===== config.mk =====
export PLATFORM = asap7
export DESIGN_NAME = ip_frame_sched_flat
export DESIGN_NICKNAME = d
export VERILOG_FILES = /design/src/rtl/ip_frame_sched_pkg.sv /design/src/rtl/ip_frame_sched_if.sv /design/src/rtl/ip_cursor_cnt.sv /design/src/rtl/ip_frame_sched.sv /design/src/flat_wrapper.sv
export SDC_FILE = /design/constraint.sdc
export NUM_CORES = 1
export LEC_CHECK = 0
export BUFFER_PORTS_ARGS = -buffer_cell BUFx4_ASAP7_75t_R
export CAP_MARGIN = 10
export CORE_MARGIN = 1.2
export CORE_UTILIZATION = 40
export CORNER = TC
export CTS_CLUSTER_DIAMETER = 10
export CTS_CLUSTER_SIZE = 40
export DETAILED_ROUTE_END_ITERATION = 12
export GPL_ROUTABILITY_DRIVEN = 0
export GPL_TIMING_DRIVEN = 0
export HOLD_SLACK_MARGIN = 12.0
export SKIP_LAST_GASP = 1
export SLEW_MARGIN = 20
export SYNTH_ARGS = -nofsm -noshare
export SYNTH_HDL_FRONTEND = slang
export SYNTH_SLANG_ARGS = --single-unit

===== constraint.sdc =====
# times in ps, capacitances in fF
create_clock -name i_clk -period 420 [get_ports i_clk]
set_input_delay 84 -clock i_clk [delete_from_list [all_inputs] [get_ports i_clk]]
set_output_delay 84 -clock i_clk [all_outputs]
set_load 5 [all_outputs]

===== src/rtl/ip_frame_sched_pkg.sv =====
// Shared types and timing defaults for the edge-detection frame scheduler.
package ip_frame_sched_pkg;

    localparam int CW = 11;

    // VGA 640x480 and SVGA 800x600 timing sets.
    localparam int H_LIMIT_DEF    = 800;
    localparam int H_START_DEF    = 0;
    localparam int V_LIMIT_DEF    = 525;
    localparam int REF_WIDTH_DEF  = 640;
    localparam int H_LIMIT_SVGA   = 1056;
    localparam int H_START_SVGA   = 216;
    localparam int V_LIMIT_SVGA   = 628;
    localparam int REF_WIDTH_SVGA = 800;

    typedef enum logic [2:0] {
        RAW    = 3'd0,
        BLUR   = 3'd1,
        GRAD   = 3'd2,
        NONMAX = 3'd3,
        HYSTER = 3'd4
    } mode_e;

    typedef enum logic [1:0] {
        S_IDLE = 2'd0,
        S_RUN  = 2'd1,
        S_HOLD = 2'd2
    } state_e;

    // sel is SW[4:1]; the highest set switch wins.
    function automatic mode_e decode_mode(input logic [3:0] sel);
        if (sel[3])      return RAW;
        else if (sel[2]) return BLUR;
        else if (sel[1]) return GRAD;
        else if (sel[0]) return NONMAX;
        else             return HYSTER;
    endfunction

endpackage


===== src/rtl/ip_frame_sched_if.sv =====
// Control/status bundle between the read side and the line-buffer scheduler.
interface ip_frame_sched_if
    import ip_frame_sched_pkg::*;
#(
    parameter int N_STAGES = 4
);
    logic                i_is_new_read;
    logic [4:0]          i_SW;
    logic [3:0]          i_seg_width;
    logic [CW-1:0]       o_h_cursor;
    logic [CW-1:0]       o_v_cursor;
    logic                o_wr_en;
    logic                o_line_shift;
    logic                o_frame_end;
    logic                o_resync;
    logic [N_STAGES-1:0] o_stage_valid;
    logic [2:0]          o_mode;
    logic [3:0]          o_seg_width;

    modport master (
        output i_is_new_read, i_SW, i_seg_width,
        input  o_h_cursor, o_v_cursor, o_wr_en, o_line_shift, o_frame_end,
        input  o_resync, o_stage_valid, o_mode, o_seg_width
    );

    modport slave (
        input  i_is_new_read, i_SW, i_seg_width,
        output o_h_cursor, o_v_cursor, o_wr_en, o_line_shift, o_frame_end,
        output o_resync, o_stage_valid, o_mode, o_seg_width
    );
endinterface


===== src/rtl/ip_cursor_cnt.sv =====
// H/V pixel cursor with wrap; line_shift and frame_end are registered
// from the next cursor value so they line up with h = H_LIMIT-1.
module ip_cursor_cnt
    import ip_frame_sched_pkg::*;
#(
    parameter int H_LIMIT = H_LIMIT_DEF,
    parameter int V_LIMIT = V_LIMIT_DEF
) (
    input  logic          i_clk,
    input  logic          i_rst_n,
    input  logic          i_clear,
    input  logic          i_en,
    output logic [CW-1:0] o_h,
    output logic [CW-1:0] o_v,
    output logic          o_line_shift,
    output logic          o_frame_end
);

    localparam logic [CW-1:0] H_MAX = CW'(H_LIMIT - 1);
    localparam logic [CW-1:0] V_MAX = CW'(V_LIMIT - 1);

    logic [CW-1:0] h_q, h_d, v_q, v_d;
    logic          line_shift_q, line_shift_d;
    logic          frame_end_q, frame_end_d;

    always_comb begin
        h_d = h_q;
        v_d = v_q;
        if (i_clear) begin
            h_d = '0;
            v_d = '0;
        end else if (i_en) begin
            if (h_q == H_MAX) begin
                h_d = '0;
                v_d = (v_q == V_MAX) ? '0 : v_q + 1'b1;
            end else begin
                h_d = h_q + 1'b1;
            end
        end
        line_shift_d = (i_clear || i_en) && (h_d == H_MAX) && (v_d != V_MAX);
        frame_end_d  = (i_clear || i_en) && (h_d == H_MAX) && (v_d == V_MAX);
    end

    always_ff @(posedge i_clk or negedge i_rst_n) begin
        if (!i_rst_n) begin
            h_q          <= '0;
            v_q          <= '0;
            line_shift_q <= 1'b0;
            frame_end_q  <= 1'b0;
        end else begin
            h_q          <= h_d;
            v_q          <= v_d;
            line_shift_q <= line_shift_d;
            frame_end_q  <= frame_end_d;
        end
    end

    assign o_h          = h_q;
    assign o_v          = v_q;
    assign o_line_shift = line_shift_q;
    assign o_frame_end  = frame_end_q;

endmodule


===== src/rtl/ip_frame_sched.sv =====
// Frame scheduler: run/hold FSM, frame-boundary control latching,
// misaligned-strobe resync and sticky per-stage fill tracking.
module ip_frame_sched
    import ip_frame_sched_pkg::*;
#(
    parameter int H_LIMIT  = H_LIMIT_DEF,
    parameter int H_START  = H_START_DEF,
    parameter int V_LIMIT  = V_LIMIT_DEF,
    parameter int N_STAGES = 4
) (
    input logic              i_clk,
    input logic              i_rst_n,
    ip_frame_sched_if.slave  bus
);

    localparam logic [CW-1:0] H_MAX     = CW'(H_LIMIT - 1);
    localparam logic [CW-1:0] H_START_C = CW'(H_START);

    state_e              state_q, state_d;
    mode_e               mode_q, mode_d;
    logic [3:0]          seg_q, seg_d;
    logic [N_STAGES-1:0] valid_q, valid_d;
    logic                wr_en_q, wr_en_d;
    logic                resync_q, resync_d;

    logic [CW-1:0] h_cnt, v_cnt;
    logic          line_shift, frame_end;
    logic          cnt_clear, cnt_en, misaligned, latch;

    ip_cursor_cnt #(
        .H_LIMIT (H_LIMIT),
        .V_LIMIT (V_LIMIT)
    ) u_cursor (
        .i_clk        (i_clk),
        .i_rst_n      (i_rst_n),
        .i_clear      (cnt_clear),
        .i_en         (cnt_en),
        .o_h          (h_cnt),
        .o_v          (v_cnt),
        .o_line_shift (line_shift),
        .o_frame_end  (frame_end)
    );

    // A strobe at the origin or on the frame-end pixel is in step with us.
    assign misaligned = (state_q != S_IDLE) && bus.i_is_new_read && !frame_end
                        && !((h_cnt == '0) && (v_cnt == '0));
    assign cnt_en     = (state_q != S_IDLE);
    assign cnt_clear  = ((state_q == S_IDLE) && bus.i_is_new_read) || misaligned;

    always_comb begin
        state_d  = state_q;
        mode_d   = mode_q;
        seg_d    = seg_q;
        valid_d  = valid_q;
        resync_d = 1'b0;
        latch    = 1'b0;

        case (state_q)
            S_IDLE: begin
                if (bus.i_is_new_read) begin
                    state_d = S_RUN;
                    latch   = 1'b1;
                    valid_d = '0;
                end
            end
            S_RUN: begin
                if (frame_end) begin
                    latch   = 1'b1;
                    state_d = bus.i_SW[0] ? S_HOLD : S_RUN;
                end
            end
            S_HOLD: begin
                if (frame_end && !bus.i_SW[0]) begin
                    latch   = 1'b1;
                    state_d = S_RUN;
                end
            end
            default: state_d = S_IDLE;
        endcase

        // Stage k has a full 3-row window once line k has been written.
        for (int k = 0; k < N_STAGES; k++) begin
            if ((state_q == S_RUN) && (h_cnt == H_MAX) && (v_cnt == CW'(k)))
                valid_d[k] = 1'b1;
        end

        if (misaligned) begin
            state_d  = S_RUN;
            latch    = 1'b1;
            valid_d  = '0;
            resync_d = 1'b1;
        end

        if (latch) begin
            mode_d = decode_mode(bus.i_SW[4:1]);
            seg_d  = bus.i_seg_width;
        end

        wr_en_d = (state_d == S_RUN);
    end

    always_ff @(posedge i_clk or negedge i_rst_n) begin
        if (!i_rst_n) begin
            state_q  <= S_IDLE;
            mode_q   <= HYSTER;
            seg_q    <= '0;
            valid_q  <= '0;
            wr_en_q  <= 1'b0;
            resync_q <= 1'b0;
        end else begin
            state_q  <= state_d;
            mode_q   <= mode_d;
            seg_q    <= seg_d;
            valid_q  <= valid_d;
            wr_en_q  <= wr_en_d;
            resync_q <= resync_d;
        end
    end

    assign bus.o_h_cursor    = h_cnt - H_START_C;
    assign bus.o_v_cursor    = v_cnt;
    assign bus.o_wr_en       = wr_en_q;
    assign bus.o_line_shift  = line_shift;
    assign bus.o_frame_end   = frame_end;
    assign bus.o_resync      = resync_q;
    assign bus.o_stage_valid = valid_q;
    assign bus.o_mode        = mode_q;
    assign bus.o_seg_width   = seg_q;

endmodule


===== src/flat_wrapper.sv =====
// flat-port wrapper written by rule: the top's interface ports become plain ports
module ip_frame_sched_flat import ip_frame_sched_pkg::*;
#(
    parameter int H_LIMIT  = H_LIMIT_DEF,
    parameter int H_START  = H_START_DEF,
    parameter int V_LIMIT  = V_LIMIT_DEF,
    parameter int N_STAGES = 4
)
  (i_clk, i_rst_n, bus_i_is_new_read, bus_i_SW, bus_i_seg_width, bus_o_h_cursor, bus_o_v_cursor, bus_o_wr_en, bus_o_line_shift, bus_o_frame_end, bus_o_resync, bus_o_stage_valid, bus_o_mode, bus_o_seg_width);
  ip_frame_sched_if #(.N_STAGES(N_STAGES)) bus_i ();
  input logic i_clk;
  input logic i_rst_n;
  input wire logic [$bits(bus_i.i_is_new_read)-1:0] bus_i_is_new_read;
  input wire logic [$bits(bus_i.i_SW)-1:0] bus_i_SW;
  input wire logic [$bits(bus_i.i_seg_width)-1:0] bus_i_seg_width;
  output wire logic [$bits(bus_i.o_h_cursor)-1:0] bus_o_h_cursor;
  output wire logic [$bits(bus_i.o_v_cursor)-1:0] bus_o_v_cursor;
  output wire logic [$bits(bus_i.o_wr_en)-1:0] bus_o_wr_en;
  output wire logic [$bits(bus_i.o_line_shift)-1:0] bus_o_line_shift;
  output wire logic [$bits(bus_i.o_frame_end)-1:0] bus_o_frame_end;
  output wire logic [$bits(bus_i.o_resync)-1:0] bus_o_resync;
  output wire logic [$bits(bus_i.o_stage_valid)-1:0] bus_o_stage_valid;
  output wire logic [$bits(bus_i.o_mode)-1:0] bus_o_mode;
  output wire logic [$bits(bus_i.o_seg_width)-1:0] bus_o_seg_width;
  assign bus_i.i_is_new_read = bus_i_is_new_read;
  assign bus_i.i_SW = bus_i_SW;
  assign bus_i.i_seg_width = bus_i_seg_width;
  assign bus_o_h_cursor = bus_i.o_h_cursor;
  assign bus_o_v_cursor = bus_i.o_v_cursor;
  assign bus_o_wr_en = bus_i.o_wr_en;
  assign bus_o_line_shift = bus_i.o_line_shift;
  assign bus_o_frame_end = bus_i.o_frame_end;
  assign bus_o_resync = bus_i.o_resync;
  assign bus_o_stage_valid = bus_i.o_stage_valid;
  assign bus_o_mode = bus_i.o_mode;
  assign bus_o_seg_width = bus_i.o_seg_width;
  ip_frame_sched #(.H_LIMIT(H_LIMIT), .H_START(H_START), .V_LIMIT(V_LIMIT), .N_STAGES(N_STAGES)) u_core (.i_clk(i_clk), .i_rst_n(i_rst_n), .bus(bus_i));
endmodule

==> results of run 1 <==
-- final cells by class --
cell class	count	share of cell area, %
repair buffers	48	10.93
well taps	68	4.423
multi-input cells	166	39.67
inverters	46	4.488
tie cells	38	3.707
flip-flops and latches	38	32.13
clock buffers	8	1.821
plain buffers	13	2.829
-- logic make-up (layout without fill, tap and decap cells) --
family                    Yosys count  count (layout)  synth area share (%)
DFF                                38              38                 40.56
and+or+nand+nor                   123             123                 33.99
AOI/OAI and AO/OA                  32              32                 11.00
xor gates and xnor gates           11              11                 5.090
buffers and inverters              59             115                 9.236
other                               1              38                0.1232
-- state kept, by name, indices dropped and copies added, names as in the netlist --
register	flops
u_core.u_cursor.o_v	11
u_core.bus.o_mode	3
u_core.u_cursor.o_h	11
u_core.bus.o_stage_valid	4
u_core.bus.o_resync	1
u_core.bus.o_seg_width	4
u_core.u_cursor.o_frame_end	1
u_core.state_q	2
u_core.u_cursor.o_line_shift	1
-- routing by layer --
metal / share of wire, % / global-route usage (%)
M7: 0 / 0
M5: 4.3 / 2.421
M6: 0 / 0
M2: 40 / 16.13
M3: 48 / 13.52
M4: 8.0 / 2.373
-- where the power goes --
part	switching, W	internal (W)
combinational	0.0000837	0.0000635
clock	0.0000358	0.0000322
sequential	0.00000959	0.0000912
total	0.000129	0.000187
-- final timing paths --
path / start / endpoint / slack, ps
min: i_rst_n / u_core.bus.o_stage_valid[1] / 38
min reg2reg: u_core.bus.o_mode[2] / u_core.bus.o_mode[2] / 56
max in group asynchronous: i_rst_n / u_core.bus.o_mode[2] / 324
max reg2reg: u_core.u_cursor.o_h[6] / u_core.u_cursor.o_line_shift / 78
max: u_core.u_cursor.o_h[6] / u_core.u_cursor.o_line_shift / 78
min in group i_clk: bus_i_seg_width[3] / u_core.bus.o_seg_width[3] / 49
-- cells in the mapped netlist (4+ instances only) --
master       number
OR5x1             7
DFFASRHQNx1      38
AND4x1           15
AND3x1           28
OR2x2             6
XNOR2x2           7
OR4x1            11
NOR2x1            9
BUFx3             7
AND2x2           15
NAND2x1          13
AO21x1           12
OR3x1             8
INVx1            46
OA21x2            4
OAI21x1           5
-- worst register-to-register path: cells and delay by family, from the launching register on --
kind	cells	stage delay, ps
buf+inv	2	45
compound gates	2	47
flops	1	87
simple gates	4	147
-- stage by stage --
stage,hold WS [ps],instances
2_1_floorplan,54.75,301
4_1_cts,41.87,425
3_3_place_gp,57.41,417
6_report,38.04,425
5_1_grt,39.21,425
3_5_place_dp,56.55,417
==> Flow_metrics.wiki, run 1 <==
{| class="wikitable"
! Metric !! Value
|-
| Result of the run || finished, final reports clean
|-
| VDD IR-drop max || 0.002062 V
|-
| Global-route wire length before repair || 1259 um
|-
| Largest clock skew in the final design || 6.453 ps
|-
| Die W || 11.82 um
|-
| Number of violations reported at the end of detailed-routing iteration 0 || 44
|-
| Total die area || 139.8 um^2
|-
| Register clock-pin slew on the reported worst setup and hold paths || 37 ps
|-
| Fmax || 2924 MHz
|-
| Share of async-settable or async-resettable flops after synthesis || 100.0%
|-
| Avg Inst Size Synth || 0.1345 um^2
|-
| Category of the most critical setup path || flip-flop to flip-flop
|-
| Post CTS Setup Buffer Count || 0
|-
| I/O pins || 49
|-
| Yosys warnings || 1
|-
| Area growth syn-to-layout || 26.23%
|-
| Setup slack at placement || 84.05 ps
|-
| Setup TNS || 0 ps
|-
| Total number of vias || 2776
|-
| TritonCTS sink count || 38
|-
| CTS Root Cell || BUFx2
|-
| Utilization of the core after routing || 52.28%
|-
| RSZ-0062 raised after global routing || false
|-
| GRT Overall Usage || 7.009%
|-
| Critical path, cell by cell || AND4x1, AND4x1, AO221x1, BUFx3, AND3x1, BUFx3, AND3x1, OA21x2
|-
| Critical path required time || 458 ps
|-
| Largest net degree at the start of global routing || 39
|-
| Arrival time of data at the critical path endpoint || 380 ps
|-
| Buf+Inv Stages, Crit Path || 2
|-
| PwrDens || 7050 mW/mm^2
|-
| Worst Reg2Reg Path Length in Cells || 8
|-
| Wire length on M4 || 62 um
|-
| Cell area after technology mapping || 35.52 um^2
|-
| Post-route DRC violation count || 0
|-
| Slew of the pin with the lowest slew margin || 95.85 ps
|-
| Biggest area contributors in the synthesized netlist || DFFASRHQNx1 (41%), AND3x1 (6.9%), INVx1 (5.7%)
|-
| M2 wire length || 309 um
|-
| Final hold viol count || 0
|-
| Critical path depth in cells || 8
|-
| Startpoint kind of the worst setup timing path || flip-flop
|-
| Starting utilization of the core area || 41.41%
|-
| Area used by multi-input combinational logic || 17.79 um^2
|-
| Final period demand of the worst path || 342.0 ps
|-
| Area share of the largest cell type after synthesis || 40.56%
|-
| M3 wirelength from detailed routing || 368 um
|-
| Per-cell via count in the routed design || 6.532
|-
| Count of mapped cells out of synthesis || 264
|-
| Max FO, Critical Path || 7
|-
| Critical path capture point type || flip-flop
|-
| Predominant post-synthesis flop cell || DFFASRHQNx1
|-
| Fraction of final layout cells sized beyond drive strength 1 || 31.09%
|-
| DR pass1 iterations || 4
|-
| Overflow left after global routing || 0
|-
| Clock insertion delay at the later pin of the skew report || 56 ps
|-
| Final setup viols || 0
|-
| Post-route cell area || 44.83 um^2
|-
| Proportion of synthesized chip area in sequential cells || 40.56%
|-
| Highest-count cells in the layout ignoring fill and taps || BUFx4 (48), INVx1 (46), DFFASRHQNx1 (38), TIEHIx1 (38), AND3x1 (28)
|-
| Reported leakage power || 39.03 nW
|-
| Most frequent standard cell in the layout excluding fill and tap cells || BUFx4
|-
| Number of different library cells in the post-synthesis netlist || 36
|-
| Port Buf Inserts || 48
|-
| Slack of the critical path || 78.01 ps
|-
| Maximum clock insertion buffer count || 2
|-
| Placement Cell Area || 44.02 um^2
|-
| Seq cells post-synth || 38
|-
| Register area || 14.41 um^2
|-
| Floorplan row count || 34
|-
| Part of the cycle the worst path needs || 81.43%
|-
| Total of max-cap violations || 0
|-
| CTS buffer count || 5
|-
| Die Height || 11.82 um
|-
| Peak per-stage delay on the critical path || 87 ps
|-
| H-tree depth reported by CTS || 2
|-
| Count of antenna diodes in the layout || 0
|-
| Vias in the first global route || 2644
|-
| Gate family responsible for the most delay along the worst path || simple AND/OR/NAND/NOR gates
|-
| Count of nets after finishing || 368
|-
| Post-detailed-route wirelength per cell || 1.821 um
|-
| Yosys top cell by area || DFFASRHQNx1
|-
| Fillers || 524
|-
| Sum of internal, switching and leakage power || 0.0003161 W
|-
| Number of buffers inserted by hold repair at cts || 0
|-
| Slew headroom || 70.05%
|-
| Number of routed nets with antenna violations || 0
|-
| HPWL reported at the end of detailed placement || 593.7 um
|-
| Clock tree from TritonCTS || done
|-
| Worst hold-check path type || input port to async pin
|-
| Critical-path cell with the highest stage delay || DFFASRHQNx1
|-
| Resize count post-CTS || 0
|-
| Wire length after detailed routing || 774 um
|-
| Floorplan Core Area || 85.76 um^2
|-
| Final Max Tran Viols || 0
|}
Note: power is estimated with default switching activity, not from simulation.
==> run 2: changes to the inputs <==
Clock period 420 ps to 290 ps, I/O delays scaled along.
==> run 2 against run 1 <==
  * The flow now finishes with violations (negative setup slack)
  * Cell count increased by 11%
  * Global-route usage increased by 0.24 points
  * Register-to-register slack got worse by 100 ps
  * Core utilization increased by 5.5 points
  * Cell area increased by 11%
  * Wire length increased by 6.3%
  * Sequential power increased by 41%
  * Via count increased by 7.6%
  * Sequential cell count unchanged
  * Combinational power increased by 80%
  * Critical endpoint unchanged
==> Flow_metrics.wiki, run 2 (synthesis results as in run 1) <==
{| class="wikitable"
! Metric !! Value
|-
| Result of the run || complete, but fails checks
|-
| Failing checks || negative setup slack
|-
| Final setup viols || 26
|-
| Critical-path cell with the highest stage delay || DFFASRHQNx1
|-
| Floorplan row count || 34
|-
| Placement Cell Area || 44.10 um^2
|-
| Post-detailed-route wirelength per cell || 1.747 um
|-
| Wire length after detailed routing || 823 um
|-
| PwrDens || 9851 mW/mm^2
|-
| Overflow left after global routing || 0
|-
| Area growth syn-to-layout || 39.61%
|-
| Clock insertion delay at the later pin of the skew report || 56 ps
|-
| TritonCTS sink count || 38
|-
| Critical path capture point type || flip-flop
|-
| Final hold viol count || 0
|-
| Critical path required time || 330 ps
|-
| Register clock-pin slew on the reported worst setup and hold paths || 41 ps
|-
| Buf+Inv Stages, Crit Path || 2
|-
| Gate family responsible for the most delay along the worst path || compound AO/OA/AOI/OAI gates
|-
| Number of violations reported at the end of detailed-routing iteration 0 || 69
|-
| Total of max-cap violations || 0
|-
| Crit-path most repeated cell || OA31x2
|-
| Number of routed nets with antenna violations || 0
|-
| Port Buf Inserts || 48
|-
| Final period demand of the worst path || 315.2 ps
|-
| Worst hold-check path type || input port to flip-flop
|-
| I/O pins || 49
|-
| Slack of the critical path || -25.21 ps
|-
| Minimum hold slack || 21.22 ps
|-
| CTS buffer count || 5
|-
| Final Max Tran Viols || 0
|-
| Fraction of final layout cells sized beyond drive strength 1 || 40.69%
|-
| Critical path, cell by cell || BUFx6f, AND2x4, OR5x1, BUFx3, OA31x2, AOI221x1, OA31x2, OA21x2
|-
| Starting utilization of the core area || 41.41%
|-
| Reported leakage power || 49.56 nW
|-
| Slew headroom || 66.58%
|-
| Highest-count cells in the layout ignoring fill and taps || BUFx4 (47), BUFx3 (46), INVx1 (45), DFFASRHQNx1 (38), TIEHIx1 (38)
|-
| RSZ-0062 raised after global routing || true
|-
| Register-to-Register Setup Slack || -25 ps
|-
| Category of the most critical setup path || flip-flop to flip-flop
|-
| Floorplan Core Area || 85.76 um^2
|-
| Global-route wire length before repair || 1309 um
|-
| Fmax || 3173 MHz
|-
| Maximum clock insertion buffer count || 2
|-
| DR pass1 iterations || 3
|-
| Total number of vias || 2986
|-
| Most frequent standard cell in the layout excluding fill and tap cells || BUFx4
|-
| Startpoint kind of the worst setup timing path || flip-flop
|-
| Die Height || 11.82 um
|-
| Part of the cycle the worst path needs || 108.7%
|-
| Max FO, Critical Path || 5
|-
| VDD IR-drop max || 0.002676 V
|-
| Largest clock skew in the final design || 5.708 ps
|-
| Fillers || 522
|-
| Largest net degree at the start of global routing || 39
|-
| HPWL reported at the end of detailed placement || 572.3 um
|-
| Vias in the first global route || 2737
|-
| Count of antenna diodes in the layout || 0
|-
| Per-cell via count in the routed design || 6.340
|-
| Die W || 11.82 um
|-
| Post-route DRC violation count || 0
|-
| Slew of the pin with the lowest slew margin || 106.9 ps
|-
| Clock tree from TritonCTS || done
|-
| GRT Overall Usage || 7.254%
|-
| H-tree depth reported by CTS || 2
|-
| Peak per-stage delay on the critical path || 68 ps
|-
| CTS Root Cell || BUFx2
|-
| Total die area || 139.8 um^2
|-
| Count of nets after finishing || 414
|-
| Arrival time of data at the critical path endpoint || 355 ps
|-
| Post-route cell area || 49.59 um^2
|}
## run 2: cell types whose count changed in the layout (fill, tap and decap cells not counted), sizes merged
cell  previous run  this run
BUF             69       112
INV             46        49
## run 2: area by class of cell
type,instances,area (um^2),share of cell area [%]
sequential,38,14.41,29.05
clock inverter,3,0.2479,0.4999
tie,38,1.662,3.352
timing repair buffer,96,9.331,18.82
buffer,11,1.516,3.058
clock buffer,5,0.3645,0.7351
tap,68,1.983,3.999
multi-input combinational,166,18.05,36.40
inverter,46,2.027,4.087
## run 2: worst reg2reg max path: cells and delay by family (launching register included)
family / cells / stage delay (ps)
AOI/OAI and AO/OA: 4 / 106
and+or+nand+nor: 2 / 73
DFF: 1 / 68
buffers and inverters: 2 / 53
## run 2: final timing paths
kind | cells after the start | start | end
min in group asynchronous | 2 | i_rst_n | u_core.bus.o_resync
min | 2 | bus_i_seg_width[3] | u_core.bus.o_seg_width[3]
min reg2reg | 1 | u_core.bus.o_mode[2] | u_core.bus.o_mode[2]
max reg2reg | 8 | u_core.state_q[0] | u_core.u_cursor.o_line_shift
max in group asynchronous | 2 | i_rst_n | u_core.bus.o_mode[2]
max | 8 | u_core.state_q[0] | u_core.u_cursor.o_line_shift
## run 2: metrics by stage
step | setup WS, ps | total power, W | std cells | setup TNS (ps) | utilization [%]
2_1_floorplan | -16.04 | 0.0003024 | 301 | -85.00 | -
3_3_place_gp | -36.22 | 0.0003633 | 417 | -539.2 | 51.43
5_1_grt | -31.67 | 0.0005081 | 471 | -374.4 | 57.82
6_report | -25.21 | 0.0004885 | 471 | -182.3 | 57.82
3_5_place_dp | -35.01 | 0.0003641 | 417 | -552.0 | 51.43
4_1_cts | -24.29 | 0.0004624 | 454 | -200.0 | 55.53
## run 2: report_power, final
part / switching, W / total, W / internal [W]
Combinational: 0.000135 / 0.000265 / 0.000131
Sequential: 0.0000101 / 0.000142 / 0.000132
Clock: 0.0000586 / 0.0000811 / 0.0000225
## run 2: metal layers
layer / GRT usage [%] / vias to the layer above / wire length (um)
M7: 0 / - / 0
M6: 0 / 0 / 0
M5: 1.913 / 0 / 26
M4: 2.228 / 28 / 77
M3: 14.92 / 170 / 401
M2: 16.32 / 1654 / 317
M1: - / 1134 / -
## run 2: repair_timing
action                                  4_1_cts  5_1_grt
endpoints found under the setup margin       33       33
hold endpoints to repair                      0        5
gates resized for setup                       6       14
setup buffers                                31       16
hold buffers                                  0        1
pin swaps                                    20       12
==> run 3: changes to the inputs <==
--- a/config.mk
+++ b/config.mk
@@ -23 +23,2 @@
 export SYNTH_SLANG_ARGS = --single-unit
+export TNS_END_PERCENT = 10
==> constraint.sdc (replaced) <==
# times in ps, capacitances in fF
create_clock -name i_clk -period 290 [get_ports i_clk]
set_input_delay 29 -clock i_clk [delete_from_list [all_inputs] [get_ports i_clk]]
set_output_delay 29 -clock i_clk [all_outputs]
set_load 5 [all_outputs]
==> run 3 against run 2 <==
  * The flow still finishes with violations (negative setup slack)
  * Clock power fell by 4.3%
  * Critical path depth fell by 1
  * Register-to-register slack improved by 3 ps
  * Critical path type unchanged
==> Flow_metrics.wiki, run 3 (synthesis results as in run 1) <==
{| class="wikitable"
! Metric !! Value
|-
| Most frequent standard cell in the layout excluding fill and tap cells || BUFx4
|-
| Category of the most critical setup path || flip-flop to flip-flop
|-
| PwrDens || 9532 mW/mm^2
|-
| CTS Root Cell || BUFx2
|-
| I/O pins || 49
|-
| Slack of the critical path || -22.30 ps
|-
| Critical path capture point type || flip-flop
|-
| Area growth syn-to-layout || 39.33%
|-
| TritonCTS sink count || 38
|-
| Starting utilization of the core area || 41.41%
|-
| Non-filler instance count after layout || 476
|-
| Worst hold-check path type || input port to flip-flop
|-
| Global-route wire length before repair || 1314 um
|-
| Placed Cells incl. Taps || 417
|-
| Overflow left after global routing || 0
|-
| Total of max-cap violations || 0
|-
| Vias in the first global route || 2762
|-
| Floorplan Core Area || 85.76 um^2
|-
| Register clock-pin slew on the reported worst setup and hold paths || 33 ps
|-
| Critical path required time || 327 ps
|-
| Fmax || 3202 MHz
|-
| Final Max Tran Viols || 0
|-
| Die Height || 11.82 um
|-
| Depth of the worst hold-timing path || 3
|-
| GRT Overall Usage || 7.355%
|-
| CTS buffer count || 5
|-
| Critical path, cell by cell || NAND2x1, OR5x1, BUFx3, OA31x2, AOI221x1, OA31x2, OA21x2
|-
| H-tree depth reported by CTS || 2
|-
| Slew headroom || 48.99%
|-
| Floorplan row count || 34
|-
| Final setup viols || 27
|-
| Clock tree from TritonCTS || done
|-
| Clock insertion delay at the later pin of the skew report || 53 ps
|-
| Destination of the worst register-to-register timing path || u_core.u_cursor.o_line_shift
|-
| Count of antenna diodes in the layout || 0
|-
| Setup slack at placement || -40.80 ps
|-
| Port Buf Inserts || 48
|-
| Proportion of total power due to net switching || 40.43%
|-
| VDD IR-drop max || 0.003100 V
|-
| Fillers || 508
|-
| Total die area || 139.8 um^2
|-
| Register-to-Register Setup Slack || -22 ps
|-
| Count of nets after finishing || 421
|-
| Failing checks || negative setup slack
|-
| RSZ-0062 raised after global routing || true
|-
| Crit-path most repeated cell || OA31x2
|-
| Maximum clock insertion buffer count || 2
|-
| Setup TNS || -285.5 ps
|-
| Reported leakage power || 48.43 nW
|-
| DR pass1 iterations || 4
|-
| Part of the cycle the worst path needs || 107.7%
|-
| Result of the run || complete, but fails checks
|-
| Total number of vias || 2941
|-
| Die W || 11.82 um
|-
| Startpoint kind of the worst setup timing path || flip-flop
|-
| Critical-path cell with the highest stage delay || DFFASRHQNx1
|-
| Switching power of the nets || 0.0001907 W
|-
| Fraction of final layout cells sized beyond drive strength 1 || 40.93%
|-
| Highest-count cells in the layout ignoring fill and taps || BUFx4 (48), INVx1 (46), BUFx3 (41), DFFASRHQNx1 (38), TIEHIx1 (38)
|-
| Wire length after detailed routing || 823 um
|-
| Final period demand of the worst path || 312.3 ps
|-
| Portion of total power attributed to sequential cells || 30.1%
|-
| Final hold viol count || 0
|-
| Post-detailed-route wirelength per cell || 1.729 um
|-
| Worst setup path startpoint || u_core.u_cursor.o_h[6]
|-
| Largest net degree at the start of global routing || 38
|-
| Max FO, Critical Path || 5
|-
| Largest clock skew in the final design || 4.722 ps
|-
| Per-cell via count in the routed design || 6.179
|-
| Arrival time of data at the critical path endpoint || 349 ps
|-
| Number of violations reported at the end of detailed-routing iteration 0 || 58
|-
| Clk network pwr share || 16.5%
|-
| Critical register-to-register path startpoint || u_core.u_cursor.o_h[6]
|-
| Slew of the pin with the lowest slew margin || 163.2 ps
|-
| Last element of the critical path || u_core.u_cursor.o_line_shift
|-
| Worst Reg2Reg Path Length in Cells || 7
|-
| HPWL reported at the end of detailed placement || 573.7 um
|-
| Post-route DRC violation count || 0
|-
| Cell-internal power || 0.0002809 W
|-
| Number of routed nets with antenna violations || 0
|-
| Logic pwr share || 53.4%
|-
| Utilization of the core after routing || 57.70%
|-
| Peak per-stage delay on the critical path || 76 ps
|}
## run 3: worst max-delay path: cells and delay by family, from the launching register on
| family | cells | cell delay, ps |
|---|---|---|
| flip-flops | 1 | 76 |
| AND/OR/NAND/NOR | 2 | 89 |
| AO/OA/AOI/OAI | 4 | 102 |
| buffers and inverters | 1 | 28 |
## run 3: worst min-delay path by stage
| stage | endpoint | start |
|---|---|---|
| floorplan | u_core.bus.o_mode[2] | i_rst_n |
| global placement | u_core.u_cursor.o_v[5] | i_rst_n |
| detailed placement | u_core.u_cursor.o_v[5] | i_rst_n |
| CTS | u_core.bus.o_mode[2] | bus_i_SW[2] |
| global route | u_core.bus.o_mode[0] | bus_i_SW[3] |
| finish | u_core.bus.o_seg_width[0] | bus_i_seg_width[0] |
## run 3: cell type report
| type | instances | area, um^2 | area share (%) |
|---|---|---|---|
| timing repair buffer | 103 | 9.725 | 19.65 |
| clock buffer | 6 | 0.5395 | 1.090 |
| tie | 38 | 1.662 | 3.359 |
| buffer | 11 | 1.166 | 2.357 |
| tap | 68 | 1.983 | 4.007 |
| inverter | 46 | 2.012 | 4.066 |
| multi-input combinational | 166 | 17.99 | 36.36 |
| sequential | 38 | 14.41 | 29.11 |
## run 3: power groups by stage
stage          clock [W]  sequential, W  combinational [W]
4_1_cts        0.0000794       0.000142           0.000247
2_1_floorplan          0       0.000147           0.000154
6_report       0.0000776       0.000142           0.000252
3_3_place_gp           0       0.000149           0.000213
5_1_grt        0.0000837       0.000143           0.000263
3_5_place_dp           0       0.000149           0.000213
## run 3: per-stage QoR
step           area [um^2]  hold slack, ps  total power (W)
6_report             49.48           15.66        0.0004717
2_1_floorplan        37.16           2.332        0.0003011
3_3_place_gp         44.05           50.96        0.0003620
4_1_cts              48.80           12.59        0.0004690
5_1_grt              49.48           13.05        0.0004904
3_5_place_dp         44.05           50.90        0.0003628
## run 3: layer usage
| layer | GRT usage [%] | vias to the layer above | wire length, um |
|---|---|---|---|
| M1 | - | 1144 | - |
| M5 | 1.704 | 0 | 24 |
| M2 | 16.51 | 1612 | 325 |
| M7 | 0 | - | 0 |
| M4 | 2.662 | 28 | 74 |
| M3 | 15.03 | 157 | 398 |
| M6 | 0 | 0 | 0 |
## run 3: what timing repair did
item	in CTS	in global routing
endpoints found under the setup margin	33	31
pin swaps	22	8
hold endpoints to repair	43	4
gates resized for setup	7	1
hold buffers	10	5
setup buffers	37	3
